Note: the PDK is modified. The flow below ran on IHP SG13G2 with a modified .lib file, in which the cells' delays, pin capacitances and power were randomly rescaled. The results are therefore not those of the original IHP SG13G2. The other PDK files (.lef, .gds, wire RC) are unchanged.

File: config.mk
export PLATFORM = ihp-sg13g2
export DESIGN_NAME = pwm_duty_controller
export DESIGN_NICKNAME = d
export VERILOG_FILES = /design/src/rtl/pwm_duty_controller.sv
export SDC_FILE = /design/constraint.sdc
export NUM_CORES = 1
export LEC_CHECK = 0
export ABC_AREA = 1
export BUFFER_PORTS_ARGS = -buffer_cell sg13g2_buf_2
export CAP_MARGIN = 5
export CORE_MARGIN = 20
export CORE_UTILIZATION = 35
export DETAILED_ROUTE_END_ITERATION = 10
export LIB_FILES = /design/modified/sg13g2_stdcell_typ_1p20V_25C.lib
export SLEW_MARGIN = 20
export SYNTH_ARGS = -nofsm -noshare
export SYNTH_HDL_FRONTEND = slang
export SYNTH_SLANG_ARGS = --single-unit
File: constraint.sdc
create_clock -name clk -period 2.7 [get_ports clk]
set_input_delay 0.54 -clock clk [delete_from_list [all_inputs] [get_ports clk]]
set_output_delay 0.54 -clock clk [all_outputs]
set_load 0.03 [all_outputs]
File: src/rtl/pwm_duty_controller.sv
// Button-driven duty controller: synchronises and debounces up/down keys, auto-repeats while held,
// and stages a saturating duty value that reaches the PWM generator only at a period boundary.
module pwm_duty_controller #(
    parameter int DUTY_W       = 8,
    parameter int DUTY_RST     = 128,
    parameter int DEB_CYCLES   = 16,
    parameter int REPEAT_DELAY = 256,
    parameter int REPEAT_RATE  = 32
) (
    input  logic              clk,
    input  logic              rst,
    input  logic              ena,
    input  logic              xu,
    input  logic              xd,
    input  logic [2:0]        conf,
    input  logic              period_end,
    output logic [DUTY_W-1:0] duty,
    output logic              pending,
    output logic              at_max,
    output logic              at_min
);

    localparam int DEB_W   = $clog2(DEB_CYCLES + 1);
    localparam int RPT_MAX = (REPEAT_DELAY > REPEAT_RATE) ? REPEAT_DELAY : REPEAT_RATE;
    localparam int RPT_W   = $clog2(RPT_MAX + 1);

    localparam logic [DUTY_W-1:0] DUTY_MAX   = '1;
    localparam logic [DUTY_W-1:0] DUTY_INIT  = DUTY_W'(DUTY_RST);
    localparam logic [DEB_W-1:0]  DEB_LAST   = DEB_W'(DEB_CYCLES - 1);
    localparam logic [RPT_W-1:0]  DELAY_LOAD = RPT_W'(REPEAT_DELAY);
    localparam logic [RPT_W-1:0]  RATE_LOAD  = RPT_W'(REPEAT_RATE - 1);

    typedef enum logic [1:0] {S_IDLE, S_FIRST, S_HOLD, S_REPEAT} state_e;
    typedef logic [DUTY_W:0] ext_t;

    // Bit 0 carries the up key, bit 1 the down key.
    logic [1:0]       meta_q, sync_q, level_q, level_d;
    logic [DEB_W-1:0] deb_cnt_q [2];
    logic [DEB_W-1:0] deb_cnt_d [2];

    state_e           state_q, state_d;
    logic             dir_q, dir_d;
    logic [RPT_W-1:0] rpt_cnt_q, rpt_cnt_d;
    logic             step, abort;

    logic [DUTY_W-1:0] shadow_q, shadow_d, duty_q, duty_d, stepped;
    logic              pending_q, pending_d, at_max_q, at_max_d, at_min_q, at_min_d;
    ext_t              step_amt, sum, diff;

    // NOTE: every flop, including the debounce counter array, sits on the async reset so
    // the block leaves reset in a known state without needing a clock.
    always_ff @(posedge clk or posedge rst) begin
        if (rst) begin
            meta_q    <= '0;
            sync_q    <= '0;
            level_q   <= '0;
            deb_cnt_q <= '{default: '0};
        end else begin
            // NOTE: non-blocking assignments make meta_q -> sync_q a genuine two-stage chain.
            meta_q    <= {xd, xu};
            sync_q    <= meta_q;
            level_q   <= level_d;
            deb_cnt_q <= deb_cnt_d;
        end
    end

    always_comb begin
        // NOTE: defaults up front guarantee every path assigns, so no latches are inferred.
        level_d   = level_q;
        deb_cnt_d = deb_cnt_q;
        for (int i = 0; i < 2; i++) begin
            if (sync_q[i] == level_q[i]) begin
                deb_cnt_d[i] = '0;
            end else if (deb_cnt_q[i] == DEB_LAST) begin
                deb_cnt_d[i] = '0;
                level_d[i]   = ~level_q[i];
            end else begin
                deb_cnt_d[i] = deb_cnt_q[i] + DEB_W'(1);
            end
        end
    end

    always_ff @(posedge clk or posedge rst) begin
        if (rst) begin
            state_q   <= S_IDLE;
            dir_q     <= 1'b0;
            rpt_cnt_q <= '0;
        end else begin
            state_q   <= state_d;
            dir_q     <= dir_d;
            rpt_cnt_q <= rpt_cnt_d;
        end
    end

    assign abort = ~ena | (dir_q ? (~level_q[0] | level_q[1]) : (~level_q[1] | level_q[0]));

    always_comb begin
        state_d = state_q;
        case (state_q)
            S_IDLE:   if (ena && (level_q[0] ^ level_q[1])) state_d = S_FIRST;
            S_FIRST:  state_d = S_HOLD;
            S_HOLD:   if (abort) state_d = S_IDLE;
                      else if (rpt_cnt_q == RPT_W'(1)) state_d = S_REPEAT;
            S_REPEAT: if (abort) state_d = S_IDLE;
            default:  state_d = S_IDLE;
        endcase
    end

    // HOLD runs the counter down to zero; REPEAT then steps whenever it sits at zero.
    always_comb begin
        step      = 1'b0;
        dir_d     = dir_q;
        rpt_cnt_d = rpt_cnt_q;
        case (state_q)
            S_IDLE:  dir_d = level_q[0];
            S_FIRST: begin
                step      = 1'b1;
                rpt_cnt_d = DELAY_LOAD;
            end
            S_HOLD:  if (!abort) rpt_cnt_d = rpt_cnt_q - RPT_W'(1);
            S_REPEAT: begin
                if (!abort) begin
                    if (rpt_cnt_q == '0) begin
                        step      = 1'b1;
                        rpt_cnt_d = RATE_LOAD;
                    end else begin
                        rpt_cnt_d = rpt_cnt_q - RPT_W'(1);
                    end
                end
            end
            default: ;
        endcase
    end

    always_comb begin
        if (int'(conf) > DUTY_W - 1) step_amt = ext_t'(1) << (DUTY_W - 1);
        else                         step_amt = ext_t'(1) << conf;
        sum  = {1'b0, shadow_q} + step_amt;
        diff = {1'b0, shadow_q} - step_amt;
        if (dir_q) stepped = sum[DUTY_W]  ? DUTY_MAX : sum[DUTY_W-1:0];
        else       stepped = diff[DUTY_W] ? '0       : diff[DUTY_W-1:0];
    end

    // A transfer publishes the pre-edge shadow; a simultaneous step re-arms pending.
    always_comb begin
        shadow_d  = shadow_q;
        duty_d    = duty_q;
        pending_d = pending_q;
        if (period_end && pending_q) begin
            duty_d    = shadow_q;
            pending_d = 1'b0;
        end
        if (step && (stepped != shadow_q)) begin
            shadow_d  = stepped;
            pending_d = 1'b1;
        end
        at_max_d = (shadow_d == DUTY_MAX);
        at_min_d = (shadow_d == '0);
    end

    always_ff @(posedge clk or posedge rst) begin
        if (rst) begin
            shadow_q  <= DUTY_INIT;
            duty_q    <= DUTY_INIT;
            pending_q <= 1'b0;
            at_max_q  <= (DUTY_INIT == DUTY_MAX);
            at_min_q  <= (DUTY_INIT == '0);
        end else begin
            shadow_q  <= shadow_d;
            duty_q    <= duty_d;
            pending_q <= pending_d;
            at_max_q  <= at_max_d;
            at_min_q  <= at_min_d;
        end
    end

    assign duty    = duty_q;
    assign pending = pending_q;
    assign at_max  = at_max_q;
    assign at_min  = at_min_q;

endmodule

File: ihp-sg13g2_excerpts/config.mk
# Excerpt of ihp-sg13g2/config.mk
# The design's config.mk overrides what is set with ?=.
export DONT_USE_CELLS += \
sg13g2_lgcp_1 \
sg13g2_sighold \
sg13g2_slgcp_1 \
sg13g2_dfrbp_2
export CORE_MARGIN ?= 17.5
export PLACE_DENSITY ?= 0.65
export MIN_ROUTING_LAYER    ?= Metal2
export MAX_ROUTING_LAYER    ?= Metal5
File: ihp-sg13g2_excerpts/tech.lef
# Excerpt of ihp-sg13g2/lef/sg13g2_tech.lef
LAYER Metal1
  TYPE ROUTING ;
  DIRECTION HORIZONTAL ;
  PITCH 0.42 ;
  WIDTH 0.16 ;
END Metal1
LAYER Metal2
  TYPE ROUTING ;
  DIRECTION VERTICAL ;
  PITCH 0.48 ;
  WIDTH 0.20 ;
END Metal2
LAYER Metal3
  TYPE ROUTING ;
  DIRECTION HORIZONTAL ;
  PITCH 0.42 ;
  WIDTH 0.20 ;
END Metal3
LAYER Metal4
  TYPE ROUTING ;
  DIRECTION VERTICAL ;
  PITCH 0.48 ;
  WIDTH 0.20 ;
END Metal4
LAYER Metal5
  TYPE ROUTING ;
  DIRECTION HORIZONTAL ;
  PITCH 0.42 ;
  WIDTH 0.20 ;
END Metal5
# Excerpt of ihp-sg13g2/lef/sg13g2_stdcell.lef
SITE CoreSite
  CLASS CORE ;
  SIZE 0.48 BY 3.78 ;
END CoreSite
File: ihp-sg13g2_excerpts/setRC.tcl
# Excerpt of ihp-sg13g2/setRC.tcl
# kohm/um and pF/um, for estimates until the routed wires are extracted.
set_layer_rc -layer Metal2 -resistance 2.53519E-03 -capacitance 1.69121E-04
set_layer_rc -layer Metal3 -resistance 1.54329E-03 -capacitance 1.82832E-04
set_layer_rc -layer Metal4 -resistance 6.31424E-04 -capacitance 1.66454E-04
set_layer_rc -layer Metal5 -resistance 6.84051E-04 -capacitance 8.57431E-05
set_wire_rc -signal -resistance 2.07259E-03 -capacitance 1.73072E-04
set_wire_rc -clock -resistance 2.48603E-03 -capacitance 1.44812E-04
File: ihp-sg13g2_excerpts/modified/cells.lib
/* modified .lib (not the original values) */
/* Excerpt of the modified library that the flow read. Cells: for some kinds of gate, the type with
   the most instances after synthesis of run 1. Some cells of the worst setup path after layout of
   run 1 are included. Delay tables are given for some arcs of that path, cut to the rows and
   columns near its slews and loads. Further tables are examples, with their first few index points
   only. Other cells, attributes and tables are omitted. */
/* /design/modified/sg13g2_stdcell_typ_1p20V_25C.lib (modified) */
library (sg13g2_stdcell_typ_1p20V_25C) {
  delay_model : table_lookup;
  capacitive_load_unit (1,pf);
  leakage_power_unit : "1pW";
  time_unit : "1ns";
  voltage_unit : "1V";
  nom_voltage : 1.2;
  power_lut_template (POWER_7x7ds1) {
    variable_1 : input_transition_time;
    variable_2 : total_output_net_capacitance;
  }
  lu_table_template (TIMING_DELAY_7x7ds1) {
    variable_1 : input_net_transition;
    variable_2 : total_output_net_capacitance;
  }
  power_lut_template (passive_POWER_7x1ds1) {
    variable_1 : input_transition_time;
  }
  cell (sg13g2_a21oi_1) {
    area : 9.072;
    cell_leakage_power : 83.5682;
    pin (Y) {
      direction : "output";
      function : "!((A1*A2)+B1)";
      max_capacitance : 0.3;
      timing () {
        related_pin : "A2";
        timing_sense : negative_unate;
        timing_type : combinational;
        cell_rise (TIMING_DELAY_7x7ds1) {
          index_1 ("0.0186, 0.0966, 0.174");
          index_2 ("0.001, 0.0234");
          values ( \
            "0.0461542, 0.156619", \
            "0.0698246, 0.184495", \
            "0.0841142, 0.20788" \
          );
        }
      }
    }
    pin (A1) {
      direction : "input";
      capacitance : 0.00244128;
      rise_capacitance : 0.0024186;
      fall_capacitance : 0.00246396;
    }
    pin (A2) {
      direction : "input";
      capacitance : 0.00247009;
      rise_capacitance : 0.00250761;
      fall_capacitance : 0.00243256;
    }
    pin (B1) {
      direction : "input";
      capacitance : 0.00233141;
      rise_capacitance : 0.00238853;
      fall_capacitance : 0.00227431;
    }
  }
  cell (sg13g2_and3_1) {
    area : 12.7008;
    cell_leakage_power : 161.328;
    pin (X) {
      direction : "output";
      function : "(A*B*C)";
      max_capacitance : 0.3;
      timing () {
        related_pin : "A";
        timing_sense : positive_unate;
        timing_type : combinational;
        cell_rise (TIMING_DELAY_7x7ds1) {
          index_1 ("0.0186, 0.0966");
          index_2 ("0.001, 0.0234");
          values ( \
            "0.125861, 0.231711", \
            "0.17038, 0.276945" \
          );
        }
      }
    }
    pin (A) {
      direction : "input";
      capacitance : 0.00245965;
      rise_capacitance : 0.00245274;
      fall_capacitance : 0.00246655;
    }
    pin (B) {
      direction : "input";
      capacitance : 0.00243898;
      rise_capacitance : 0.00247983;
      fall_capacitance : 0.00239812;
    }
    pin (C) {
      direction : "input";
      capacitance : 0.00244681;
      rise_capacitance : 0.00249931;
      fall_capacitance : 0.0023943;
    }
  }
  cell (sg13g2_buf_1) {
    area : 7.2576;
    pin (X) {
      direction : "output";
      function : "A";
      max_capacitance : 0.3;
      timing () {
        related_pin : "A";
        timing_sense : positive_unate;
        timing_type : combinational;
        cell_rise (TIMING_DELAY_7x7ds1) {
          index_1 ("0.0186, 0.0966");
          index_2 ("0.001, 0.0234");
          values ( \
            "0.0745514, 0.172973", \
            "0.124461, 0.223842" \
          );
        }
      }
    }
    pin (A) {
      direction : "input";
      capacitance : 0.00183335;
      rise_capacitance : 0.00185711;
      fall_capacitance : 0.00180958;
    }
  }
  cell (sg13g2_buf_8) {
    area : 23.5872;
    cell_leakage_power : 436.395;
    pin (X) {
      direction : "output";
      function : "A";
      max_capacitance : 2.4;
    }
    pin (A) {
      direction : "input";
      capacitance : 0.00693828;
      rise_capacitance : 0.00705417;
      fall_capacitance : 0.0068224;
    }
  }
  cell (sg13g2_dfrbpq_1) {
    area : 48.9888;
    cell_leakage_power : 474.78;
    pin (Q) {
      direction : "output";
      function : "IQ";
      max_capacitance : 0.3;
      timing () {
        related_pin : "CLK";
        timing_sense : non_unate;
        timing_type : rising_edge;
        cell_rise (TIMING_DELAY_7x7ds1) {
          index_1 ("0.0186, 0.0966, 0.174");
          index_2 ("0.001, 0.0234, 0.039");
          values ( \
            "0.157875, 0.223772, 0.267521", \
            "0.195822, 0.262299, 0.306165", \
            "0.221748, 0.288102, 0.331958" \
          );
        }
      }
    }
    pin (CLK) {
      direction : "input";
      capacitance : 0.00224344;
      rise_capacitance : 0.00240517;
      fall_capacitance : 0.00205475;
      internal_power () {
        rise_power (passive_POWER_7x1ds1) {
          index_1 ("0.0186, 0.0966, 0.174");
          values ( \
            "0.0150236, 0.0144983, 0.0145342" \
          );
        }
      }
    }
    pin (D) {
      direction : "input";
      capacitance : 0.00114989;
      rise_capacitance : 0.00114172;
      fall_capacitance : 0.00115807;
    }
    pin (RESET_B) {
      direction : "input";
      capacitance : 0.00412019;
      rise_capacitance : 0.00412824;
      fall_capacitance : 0.00411349;
    }
    ff (IQ,IQN) {
      clear : "RESET_B'";
      clocked_on : "CLK";
      next_state : "D";
    }
  }
  cell (sg13g2_inv_1) {
    area : 5.4432;
    cell_leakage_power : 75.6038;
    pin (Y) {
      direction : "output";
      function : "!(A)";
      max_capacitance : 0.3;
      timing () {
        related_pin : "A";
        timing_sense : negative_unate;
        timing_type : combinational;
        cell_rise (TIMING_DELAY_7x7ds1) {
          index_1 ("0.0186, 0.0966");
          index_2 ("0.001, 0.0234");
          values ( \
            "0.0265285, 0.109517", \
            "0.0513851, 0.164319" \
          );
        }
      }
      internal_power () {
        related_pin : "A";
        rise_power (POWER_7x7ds1) {
          index_1 ("0.0186, 0.0966");
          index_2 ("0.001, 0.0234, 0.039");
          values ( \
            "0.00145764, 0.00187443, 0.0018687", \
            "0.0014572, 0.00164242, 0.00171601" \
          );
        }
      }
    }
    pin (A) {
      direction : "input";
      capacitance : 0.00252336;
      rise_capacitance : 0.0025689;
      fall_capacitance : 0.00247782;
    }
  }
  cell (sg13g2_mux2_1) {
    area : 18.144;
    cell_leakage_power : 162.584;
    pin (X) {
      direction : "output";
      function : "(!S*A0)+(S*A1)";
      max_capacitance : 0.3;
      timing () {
        related_pin : "A0";
        timing_sense : positive_unate;
        timing_type : combinational;
        cell_rise (TIMING_DELAY_7x7ds1) {
          index_1 ("0.0186, 0.0966");
          index_2 ("0.001, 0.0234");
          values ( \
            "0.0793178, 0.150218", \
            "0.114972, 0.186207" \
          );
        }
      }
    }
    pin (A0) {
      direction : "input";
      capacitance : 0.00189077;
      rise_capacitance : 0.00191965;
      fall_capacitance : 0.00186189;
    }
    pin (A1) {
      direction : "input";
      capacitance : 0.00196153;
      rise_capacitance : 0.00199029;
      fall_capacitance : 0.00193278;
    }
    pin (S) {
      direction : "input";
      capacitance : 0.00343421;
      rise_capacitance : 0.00346568;
      fall_capacitance : 0.00340274;
    }
  }
  cell (sg13g2_nand2_1) {
    area : 7.2576;
    cell_leakage_power : 53.6221;
    pin (Y) {
      direction : "output";
      function : "!(A*B)";
      max_capacitance : 0.3;
      timing () {
        related_pin : "A";
        timing_sense : negative_unate;
        timing_type : combinational;
        cell_rise (TIMING_DELAY_7x7ds1) {
          index_1 ("0.0186, 0.0966, 0.174");
          index_2 ("0.001, 0.0234, 0.039");
          values ( \
            "0.0199918, 0.0764371, 0.114484", \
            "0.0384609, 0.113971, 0.153376", \
            "0.0476778, 0.143711, 0.187822" \
          );
        }
      }
      internal_power () {
        related_pin : "B";
        rise_power (POWER_7x7ds1) {
          index_1 ("0.0186, 0.0966");
          index_2 ("0.001, 0.0234");
          values ( \
            "0.00295395, 0.00317737", \
            "0.00272294, 0.00297123" \
          );
        }
      }
    }
    pin (A) {
      direction : "input";
      capacitance : 0.00259734;
      rise_capacitance : 0.00263488;
      fall_capacitance : 0.0025598;
    }
    pin (B) {
      direction : "input";
      capacitance : 0.00268031;
      rise_capacitance : 0.00278643;
      fall_capacitance : 0.00257418;
    }
  }
  cell (sg13g2_nor2_1) {
    area : 7.2576;
    cell_leakage_power : 63.8511;
    pin (Y) {
      direction : "output";
      function : "!(A+B)";
      max_capacitance : 0.3;
    }
    pin (A) {
      direction : "input";
      capacitance : 0.00307109;
      rise_capacitance : 0.0030423;
      fall_capacitance : 0.00309987;
    }
    pin (B) {
      direction : "input";
      capacitance : 0.00294825;
      rise_capacitance : 0.0030227;
      fall_capacitance : 0.00287379;
    }
  }
  cell (sg13g2_nor2_2) {
    area : 10.8864;
    pin (Y) {
      direction : "output";
      function : "!(A+B)";
      max_capacitance : 0.3;
      timing () {
        related_pin : "A";
        timing_sense : negative_unate;
        timing_type : combinational;
        cell_rise (TIMING_DELAY_7x7ds1) {
          index_1 ("0.0186, 0.0966");
          index_2 ("0.001, 0.0234, 0.039");
          values ( \
            "0.0527888, 0.142312, 0.20309", \
            "0.0840557, 0.183443, 0.245288" \
          );
        }
      }
      timing () {
        related_pin : "B";
        timing_sense : negative_unate;
        timing_type : combinational;
        cell_rise (TIMING_DELAY_7x7ds1) {
          index_1 ("0.0186, 0.0966");
          index_2 ("0.001, 0.0234");
          values ( \
            "0.0416216, 0.133085", \
            "0.0691238, 0.178544" \
          );
        }
      }
    }
    pin (A) {
      direction : "input";
      capacitance : 0.00586135;
      rise_capacitance : 0.00581518;
      fall_capacitance : 0.00590753;
    }
    pin (B) {
      direction : "input";
      capacitance : 0.00566036;
      rise_capacitance : 0.00580863;
      fall_capacitance : 0.00551209;
    }
  }
  cell (sg13g2_o21ai_1) {
    area : 9.072;
    cell_leakage_power : 112.71;
    pin (Y) {
      direction : "output";
      function : "!((A1+A2)*B1)";
      max_capacitance : 0.3;
      timing () {
        related_pin : "A1";
        timing_sense : negative_unate;
        timing_type : combinational;
        cell_rise (TIMING_DELAY_7x7ds1) {
          index_1 ("0.0186, 0.0966, 0.174");
          index_2 ("0.001, 0.0234");
          values ( \
            "0.0761993, 0.254935", \
            "0.108697, 0.291876", \
            "0.129828, 0.323492" \
          );
        }
      }
    }
    pin (A1) {
      direction : "input";
      capacitance : 0.00252866;
      rise_capacitance : 0.00259813;
      fall_capacitance : 0.00245919;
    }
    pin (A2) {
      direction : "input";
      capacitance : 0.00250545;
      rise_capacitance : 0.00264566;
      fall_capacitance : 0.00236525;
    }
    pin (B1) {
      direction : "input";
      capacitance : 0.00240722;
      rise_capacitance : 0.00247472;
      fall_capacitance : 0.00233973;
    }
  }
  cell (sg13g2_xnor2_1) {
    area : 14.5152;
    cell_leakage_power : 161.657;
    pin (Y) {
      direction : "output";
      function : "!(A^B)";
      max_capacitance : 0.3;
      timing () {
        related_pin : "A";
        timing_sense : non_unate;
        timing_type : combinational;
        cell_rise (TIMING_DELAY_7x7ds1) {
          index_1 ("0.0186, 0.0966");
          index_2 ("0.001, 0.0234, 0.039");
          values ( \
            "0.0826821, 0.283351, 0.420047", \
            "0.124545, 0.332246, 0.469496" \
          );
        }
      }
    }
    pin (A) {
      direction : "input";
      capacitance : 0.00399147;
      rise_capacitance : 0.00401504;
      fall_capacitance : 0.00396791;
    }
    pin (B) {
      direction : "input";
      capacitance : 0.0036127;
      rise_capacitance : 0.00362782;
      fall_capacitance : 0.00359758;
    }
  }
}
The following results are with the modified .lib, not the original.
# Cells and area after synthesis of run 1, for the excerpt's cell types
# synth_cells_by_type
lib_cell	count	total_area_um2
nand2_1	110	798.3
inv_1	61	332.0
dfrbpq_1	47	2302.5
a21oi_1	29	263.1
o21ai_1	21	190.5
nor2_1	15	108.9
xnor2_1	5	72.6
nor2_2	5	54.4
buf_8	3	70.8
and3_1	2	25.4
mux2_1	1	18.1
buf_1	1	7.3
types not in the excerpt (16)	110	1168.4
total	410	5412.3

# Slew, load and delay along the final worst setup path of run 1
# Loads are pin plus wire capacitance. Wire resistance can move a delay away from a plain table lookup.
# layout_launch
path_kind	input port to flip-flop
input_arrival_ns	0.5400
# layout_arcs
lib_cell	pins	edges	wire_delay_in_ns	input_slew_ns	load_cap_pF	cell_delay_ns
buf_2	A -> X	fall -> fall	0.0000	0.0001	0.0268	0.1303
nor2_2	B -> Y	fall -> rise	0.0002	0.0785	0.0141	0.1242
nand2_1	A -> Y	rise -> fall	0.0001	0.1090	0.0073	0.0771
inv_1	A -> Y	fall -> rise	0.0001	0.0579	0.0032	0.0485
nand2_1	A -> Y	rise -> fall	0.0000	0.0369	0.0064	0.0521
inv_1	A -> Y	fall -> rise	0.0000	0.0457	0.0029	0.0432
nand2_1	A -> Y	rise -> fall	0.0000	0.0326	0.0090	0.0608
nand2_2	A -> Y	fall -> rise	0.0001	0.0561	0.0114	0.0414
nand2_2	A -> Y	rise -> fall	0.0001	0.0399	0.0098	0.0474
nand2_1	A -> Y	fall -> rise	0.0001	0.0389	0.0036	0.0318
nand2_1	A -> Y	rise -> fall	0.0000	0.0285	0.0084	0.0571
nand2_1	A -> Y	fall -> rise	0.0001	0.0536	0.0086	0.0502
[7 not listed]	--	--	--	--	--	--
nand2_1	A -> Y	fall -> rise	0.0001	0.0545	0.0171	0.0752
nand2_1	A -> Y	rise -> fall	0.0002	0.0788	0.0032	0.0516
nand2_1	A -> Y	fall -> rise	0.0000	0.0364	0.0062	0.0384
nand2_2	A -> Y	rise -> fall	0.0001	0.0418	0.0067	0.0415
nor2_2	A -> Y	fall -> rise	0.0001	0.0312	0.0060	0.0783
nand2_2	B -> Y	rise -> fall	0.0000	0.0626	0.0248	0.0900
nand2_2	A -> Y	fall -> rise	0.0003	0.0776	0.0314	0.0796
buf_1	A -> X	rise -> rise	0.0000	0.0877	0.0090	0.1541
nand2_1	A -> Y	rise -> fall	0.0001	0.0704	0.0031	0.0488
a21oi_1	A2 -> Y	fall -> rise	0.0000	0.0392	0.0047	0.0709
nand2_1	B -> Y	rise -> fall	0.0000	0.0554	0.0100	0.0758
nor2_2	B -> Y	fall -> rise	0.0001	0.0630	0.0029	0.0660
# layout_capture
arrival_ns	2.6254
t_required_ns	2.9201
setup_slack_ns	0.2946

The following results are with the modified .lib, not the original.
==> impl_metrics.yaml, run 1 <==
drt:
  drtPass1Iterations: 4
  drc_errors: 0
  routed_wl_mm: 9.20
  drt-initial-drc-count: 136
  vias: 2706
  vias_per_cell: 5.90
  wire_per_inst_um: 20.0
  ant_nets: 0
placed_design:
  port_buffers: 19
  routabilityCongestion: 0.487
  dpl.hpwl_mm: 7.48
  pre_cts_slack_ps: -37.1
clock_network:
  clk_pin_slew_ps: 70
  htreeDepth: 3
  postCtsSetupBuffers: 0
  cts_root_buffer: "buf_4"
  cts_buffers: 9
  clockBufferDepth: 2
  postCtsResizedCells: 0
  cts_tree: "built"
  cts.sinks: 47
  clk_latency_ps: 340
  cts-hold-fix-buffers: 0
die:
  die-area_um2: 27000
  rows: 32
  die_x_um: 164
  start_util_pct: 36.1
  die_h_um: 164
  pin_count: 20
  tap_cells: 0
  coreArea_um2: 15000
critical_path:
  critPathArrivalTime_ps: 2630
  worst-setup-path-type: "in -> reg"
  critPathSlowestCell: "buf_1"
  cp.required_ps: 2920
  crit_fanout: 8
  end_kind: "flop"
  cpPeakStageDelay_ps: 150
  cp_common_cell: "nand2_1"
  cp-start-kind: "input pin"
sta:
  period_needed_ps: 2410
  finClkSkew_ps: 5.63
  slew_violations: 0
  setup_ws_ps: 295
  relSlewSlack_pct: 88.3
  fmax_mhz: 416
  whs_ps: 212
  tightest_slew_ps: 294
  period_share_pct: 89.1
  setup_viol: 0
  hold_viol: 0
  fanout_violations: 0
  rsz0062_at_grt: "no"
pwr:
  pwr_density_cell_nw_per_um2: 521
  p_total_mw: 3.01
  leakage_nw: 684
  vdd_drop_max_uv: 7460
synthesis:
  synth-seq-cells: 47
  avgSynthCellArea_um2: 13.2
  syn-instance-count: 410
  yosysTopAreaCellShare_pct: 42.5
  syn_area_um2: 5410
  synth.most_common_cell: "nand2_1"
  synth.yosys.warnings: 1
  yosysTopAreaCell: "dfrbpq_1"
  synthFlopType: "dfrbpq_1"
  synth_area_leaders: "dfrbpq_1, nand2_1, nand3_1"
  synth_commonest_cells: "nand2_1, inv_1, dfrbpq_1"
  synth_cell_types: 28
  synth_fp_nets: 419
  synth-seq-area-share_pct: 42.5
global_route:
  overflow: 0
  grt_use_total_pct: 4.89
  grt_pass1_vias: 2731
  grt_max_degree: 9
  antenna_found_initial: 0
  grt_pass1_wl_mm: 15.3
hold_path:
  hp-class: "reg -> reg"
job:
  drv_cap: 0
layout:
  antenna_cells: 0
  syn_to_final_growth_pct: 6.67
  nNetsFinal: 469
  fillers: 991
  drive_gt1_share_pct: 15.3
  fin_util_pct: 38.5
  multiInputGateArea_um2: 2610
  regArea_um2: 2300
run_status:
  status: "finished clean"
-- cell usage in the layout (no fill, tap or decap), types with 2 or more instances in the layout --
cell type and instances:
dfrbpq_1 47, nand2_1 110, nand2b_1 3, buf_1 25
nor2_2 5, a21oi_1 29, buf_2 21, nor2_1 15
nand3_1 43, and3_1 2, nand4_1 7, inv_1 62
nand2_2 29, xnor2_1 5, o21ai_1 21, buf_4 9
nand3b_1 3, nor3_1 8, a21oi_2 4, a21o_1 3
and2_1 2, xor2_1 2
-- final cells by class --
type / count / share of cell area (%)
flip-flops and latches: 47 / 39.9
clock inverters: 1 / 0.0943
clock buffers: 9 / 2.26
inverters: 63 / 6.19
multi-input cells: 293 / 45.1
repair buffers: 46 / 6.44
-- worst max-delay path: cells and delay by family --
| kind | cells | cell delay (ps) |
|---|---|---|
| simple gates | 24 | 1440 |
| compound gates | 3 | 270 |
| buf+inv | 4 | 370 |
-- flip-flops by register name (all words and copies together) (netlist names) --
name and flops:
rpt_cnt_q 9, at_min 1, duty 8, level_q 2, shadow_q 8, at_max 1
meta_q 2, pending 1, sync_q 2, deb_cnt_q 10, state_q 2, dir_q 1
-- cells by family after synthesis --
kind of cell / count (synthesis) / share of synthesized area, %
buffers and inverters: 70 / 9.32
AOI/OAI and AO/OA: 58 / 10.4
DFF: 47 / 42.5
and+or+nand+nor: 227 / 35.6
xor gates and xnor gates: 7 / 1.88
muxes: 1 / 0.335
-- where the power goes --
group	switching (mW)	internal (mW)	total, mW
logic	0.596	0.507	1.10
clock network	0.127	0.132	0.259
registers	0.0800	1.57	1.65
total	0.802	2.21	3.01
-- stage by stage --
stage	std cells	setup TNS, ps	cell area [µm²]
after floorplan	410	0	5410
after CTS	459	0	5770
after global placement	449	0	5640
final	459	0	5770
after global routing	459	0	5770
after detailed placement	449	-37.1	5640
-- path summary, 6_finish.rpt --
kind,start,to,slack [ps],cells past startpoint
setup reg to reg,shadow_q[1]$_DFF_PP0_,at_max$_DFF_PP0_,340,28
max in group asynchronous,rst,at_min$_DFF_PP0_,1410,4
setup / recovery,conf[0],at_max$_DFF_PP0_,290,31
min in group asynchronous,rst,sync_q[1]$_DFF_PP0_,560,2
hold reg to reg,meta_q[0]$_DFF_PP0_,sync_q[0]$_DFF_PP0_,210,0
hold / removal,meta_q[0]$_DFF_PP0_,sync_q[0]$_DFF_PP0_,210,0
-- routing by layer --
layer   vias to the layer above  global-route usage, %  wire length (µm)
Metal4                        0                      0               194
Metal1                     1450                      -                 -
Metal3                       31                   8.36              4210
Metal5                        -                      0                 0
Metal2                     1225                   11.6              4800
Note: power is estimated with default switching activity, not from simulation.
==> run 2, diff against run 1 <==
--- a/config.mk
+++ b/config.mk
@@ -12,6 +12,7 @@
 export CORE_UTILIZATION = 35
 export DETAILED_ROUTE_END_ITERATION = 10
 export LIB_FILES = /design/modified/sg13g2_stdcell_typ_1p20V_25C.lib
+export SETUP_SLACK_MARGIN = 0.4
 export SLEW_MARGIN = 20
 export SYNTH_ARGS = -nofsm -noshare
 export SYNTH_HDL_FRONTEND = slang
The following results are with the modified .lib, not the original.
==> run 2 against run 1 <==
  * Sequential share of layout area decreased by 2.8 points
  * Largest cell class unchanged
  * Critical endpoint unchanged
  * Non-clock buffer count increased by 17
  * Count of clock-buffer cells in the layout unchanged
  * Sequential cell count unchanged
  * Fmax increased by 5.1%
  * Critical path type unchanged
==> impl_metrics.yaml, run 2 (synthesis results as in run 1) <==
pwr:
  pwr_density_cell_nw_per_um2: 513
  vdd_drop_max_uv: 5460
  leakage_nw: 656
clock_network:
  clk_latency_ps: 340
  cts_buffers: 9
  cts_root_buffer: "buf_4"
  cts.sinks: 47
  htreeDepth: 3
  clk_pin_slew_ps: 60
  clockBufferDepth: 2
  cts_tree: "built"
drt:
  ant_nets: 0
  wire_per_inst_um: 20.6
  drc_errors: 0
  drt-initial-drc-count: 116
  vias_per_cell: 5.86
  routed_wl_mm: 9.79
  drtPass1Iterations: 4
  vias: 2791
critical_path:
  reg2reg_depth: 28
  cp_common_cell: "nand2_2"
  critical-path-top-delay-family: "simple AND/OR/NAND/NOR gates"
  cp-start-kind: "input pin"
  critPathSlowestCell: "nand3_1"
  crit_fanout: 8
  path_depth: 29
  end_kind: "flop"
  critPathArrivalTime_ps: 2510
  cp.required_ps: 2920
  cpPeakStageDelay_ps: 190
  worst-setup-path-type: "in -> reg"
  cp_num_buf_inv: 3
layout:
  antenna_cells: 0
  layout_common_cells: "nand2_1, inv_1, nand2_2"
  drive_gt1_share_pct: 24.6
  syn_to_final_growth_pct: 14.7
  design_area_um2: 6210
  top_regs: "deb_cnt_q (10), rpt_cnt_q (9)"
  top_register: "deb_cnt_q"
  largest_reg_flops: 10
  layout_commonest_cell: "nand2_1"
  nNetsFinal: 486
  fillers: 960
global_route:
  grt_pass1_vias: 2743
  grt_pass1_wl_mm: 15.5
  grt_max_degree: 9
  grt_use_total_pct: 4.95
  overflow: 0
  antenna_found_initial: 0
hold_path:
  whs_path_depth: 0
  hp-class: "reg -> reg"
sta:
  totalNegativeSetupSlack_ps: 0
  period_needed_ps: 2290
  fanout_violations: 0
  relSlewSlack_pct: 88.2
  slew_violations: 0
  finClkSkew_ps: 6.15
  period_share_pct: 84.8
  hold_viol: 0
  rsz0062_at_grt: "yes"
  setup_viol: 0
  fmax_mhz: 437
  tightest_slew_ps: 296
die:
  tap_cells: 0
  rows: 32
  die_x_um: 164
  die_h_um: 164
  die-area_um2: 27000
  start_util_pct: 36.1
  coreArea_um2: 15000
  pin_count: 20
placed_design:
  dpl.hpwl_mm: 7.48
  port_buffers: 19
  routabilityCongestion: 0.487
  place_area_um2: 5640
job:
  drv_cap: 0
run_status:
  status: "finished clean"
-- run 2: cell count changes in the layout (fill, tap and decap cells not counted), sizes merged --
| cell | delta |
|---|---|
| buf | +17 |
-- run 2: metrics by stage --
| stage | power (mW) | util [%] | hold slack (ps) | cells | setup slack [ps] |
|---|---|---|---|---|---|
| after floorplan | 2.53 | - | 185 | 410 | 412 |
| after global placement | 2.75 | 37.6 | 185 | 449 | 11.6 |
| after detailed placement | 2.77 | 37.6 | 187 | 449 | -37.1 |
| after CTS | 3.03 | 39.0 | 212 | 464 | 404 |
| after global routing | 3.36 | 41.4 | 211 | 476 | 298 |
| final | 3.18 | 41.4 | 208 | 476 | 411 |
-- run 2: area by class of cell --
| type | count | area, µm² | area share [%] |
|---|---|---|---|
| inverters | 63 | 367 | 5.90 |
| clock buffers | 9 | 131 | 2.10 |
| flip-flops and latches | 47 | 2300 | 37.1 |
| repair buffers | 63 | 651 | 10.5 |
| multi-input cells | 293 | 2750 | 44.3 |
| clock inverters | 1 | 5.44 | 0.0877 |
-- run 2: timing repair --
action                                  in CTS  in global routing
gates cloned                                 0                  0
setup buffers                                5                 12
endpoints found under the setup margin       2                 10
pin swaps                                    2                 23
hold buffers                                 0                  0
gates resized for setup                      6                 51
-- run 2: final timing paths --
| path | startpoint | endpoint | slack, ps |
|---|---|---|---|
| setup reg to reg | shadow_q[1]$_DFF_PP0_ | at_max$_DFF_PP0_ | 490 |
| hold reg to reg | meta_q[0]$_DFF_PP0_ | sync_q[0]$_DFF_PP0_ | 210 |
| hold / removal | meta_q[0]$_DFF_PP0_ | sync_q[0]$_DFF_PP0_ | 210 |
| min in group asynchronous | rst | sync_q[1]$_DFF_PP0_ | 560 |
| max in group asynchronous | rst | at_min$_DFF_PP0_ | 1400 |
| setup / recovery | conf[1] | at_max$_DFF_PP0_ | 410 |
-- run 2: routing by layer --
layer	part of all wire, %	vias to the layer above	routed length [µm]	global-route usage, %
Metal1	-	1478	-	-
Metal2	53	1258	5220	11.8
Metal3	44	55	4300	8.36
Metal4	2.7	0	269	0
Metal5	0	-	0	0
-- run 2: where the power goes --
| part | switching (mW) | total [mW] | internal [mW] |
|---|---|---|---|
| Combinational | 0.666 | 1.27 | 0.605 |
| Sequential | 0.0847 | 1.65 | 1.57 |
| Clock | 0.127 | 0.259 | 0.132 |
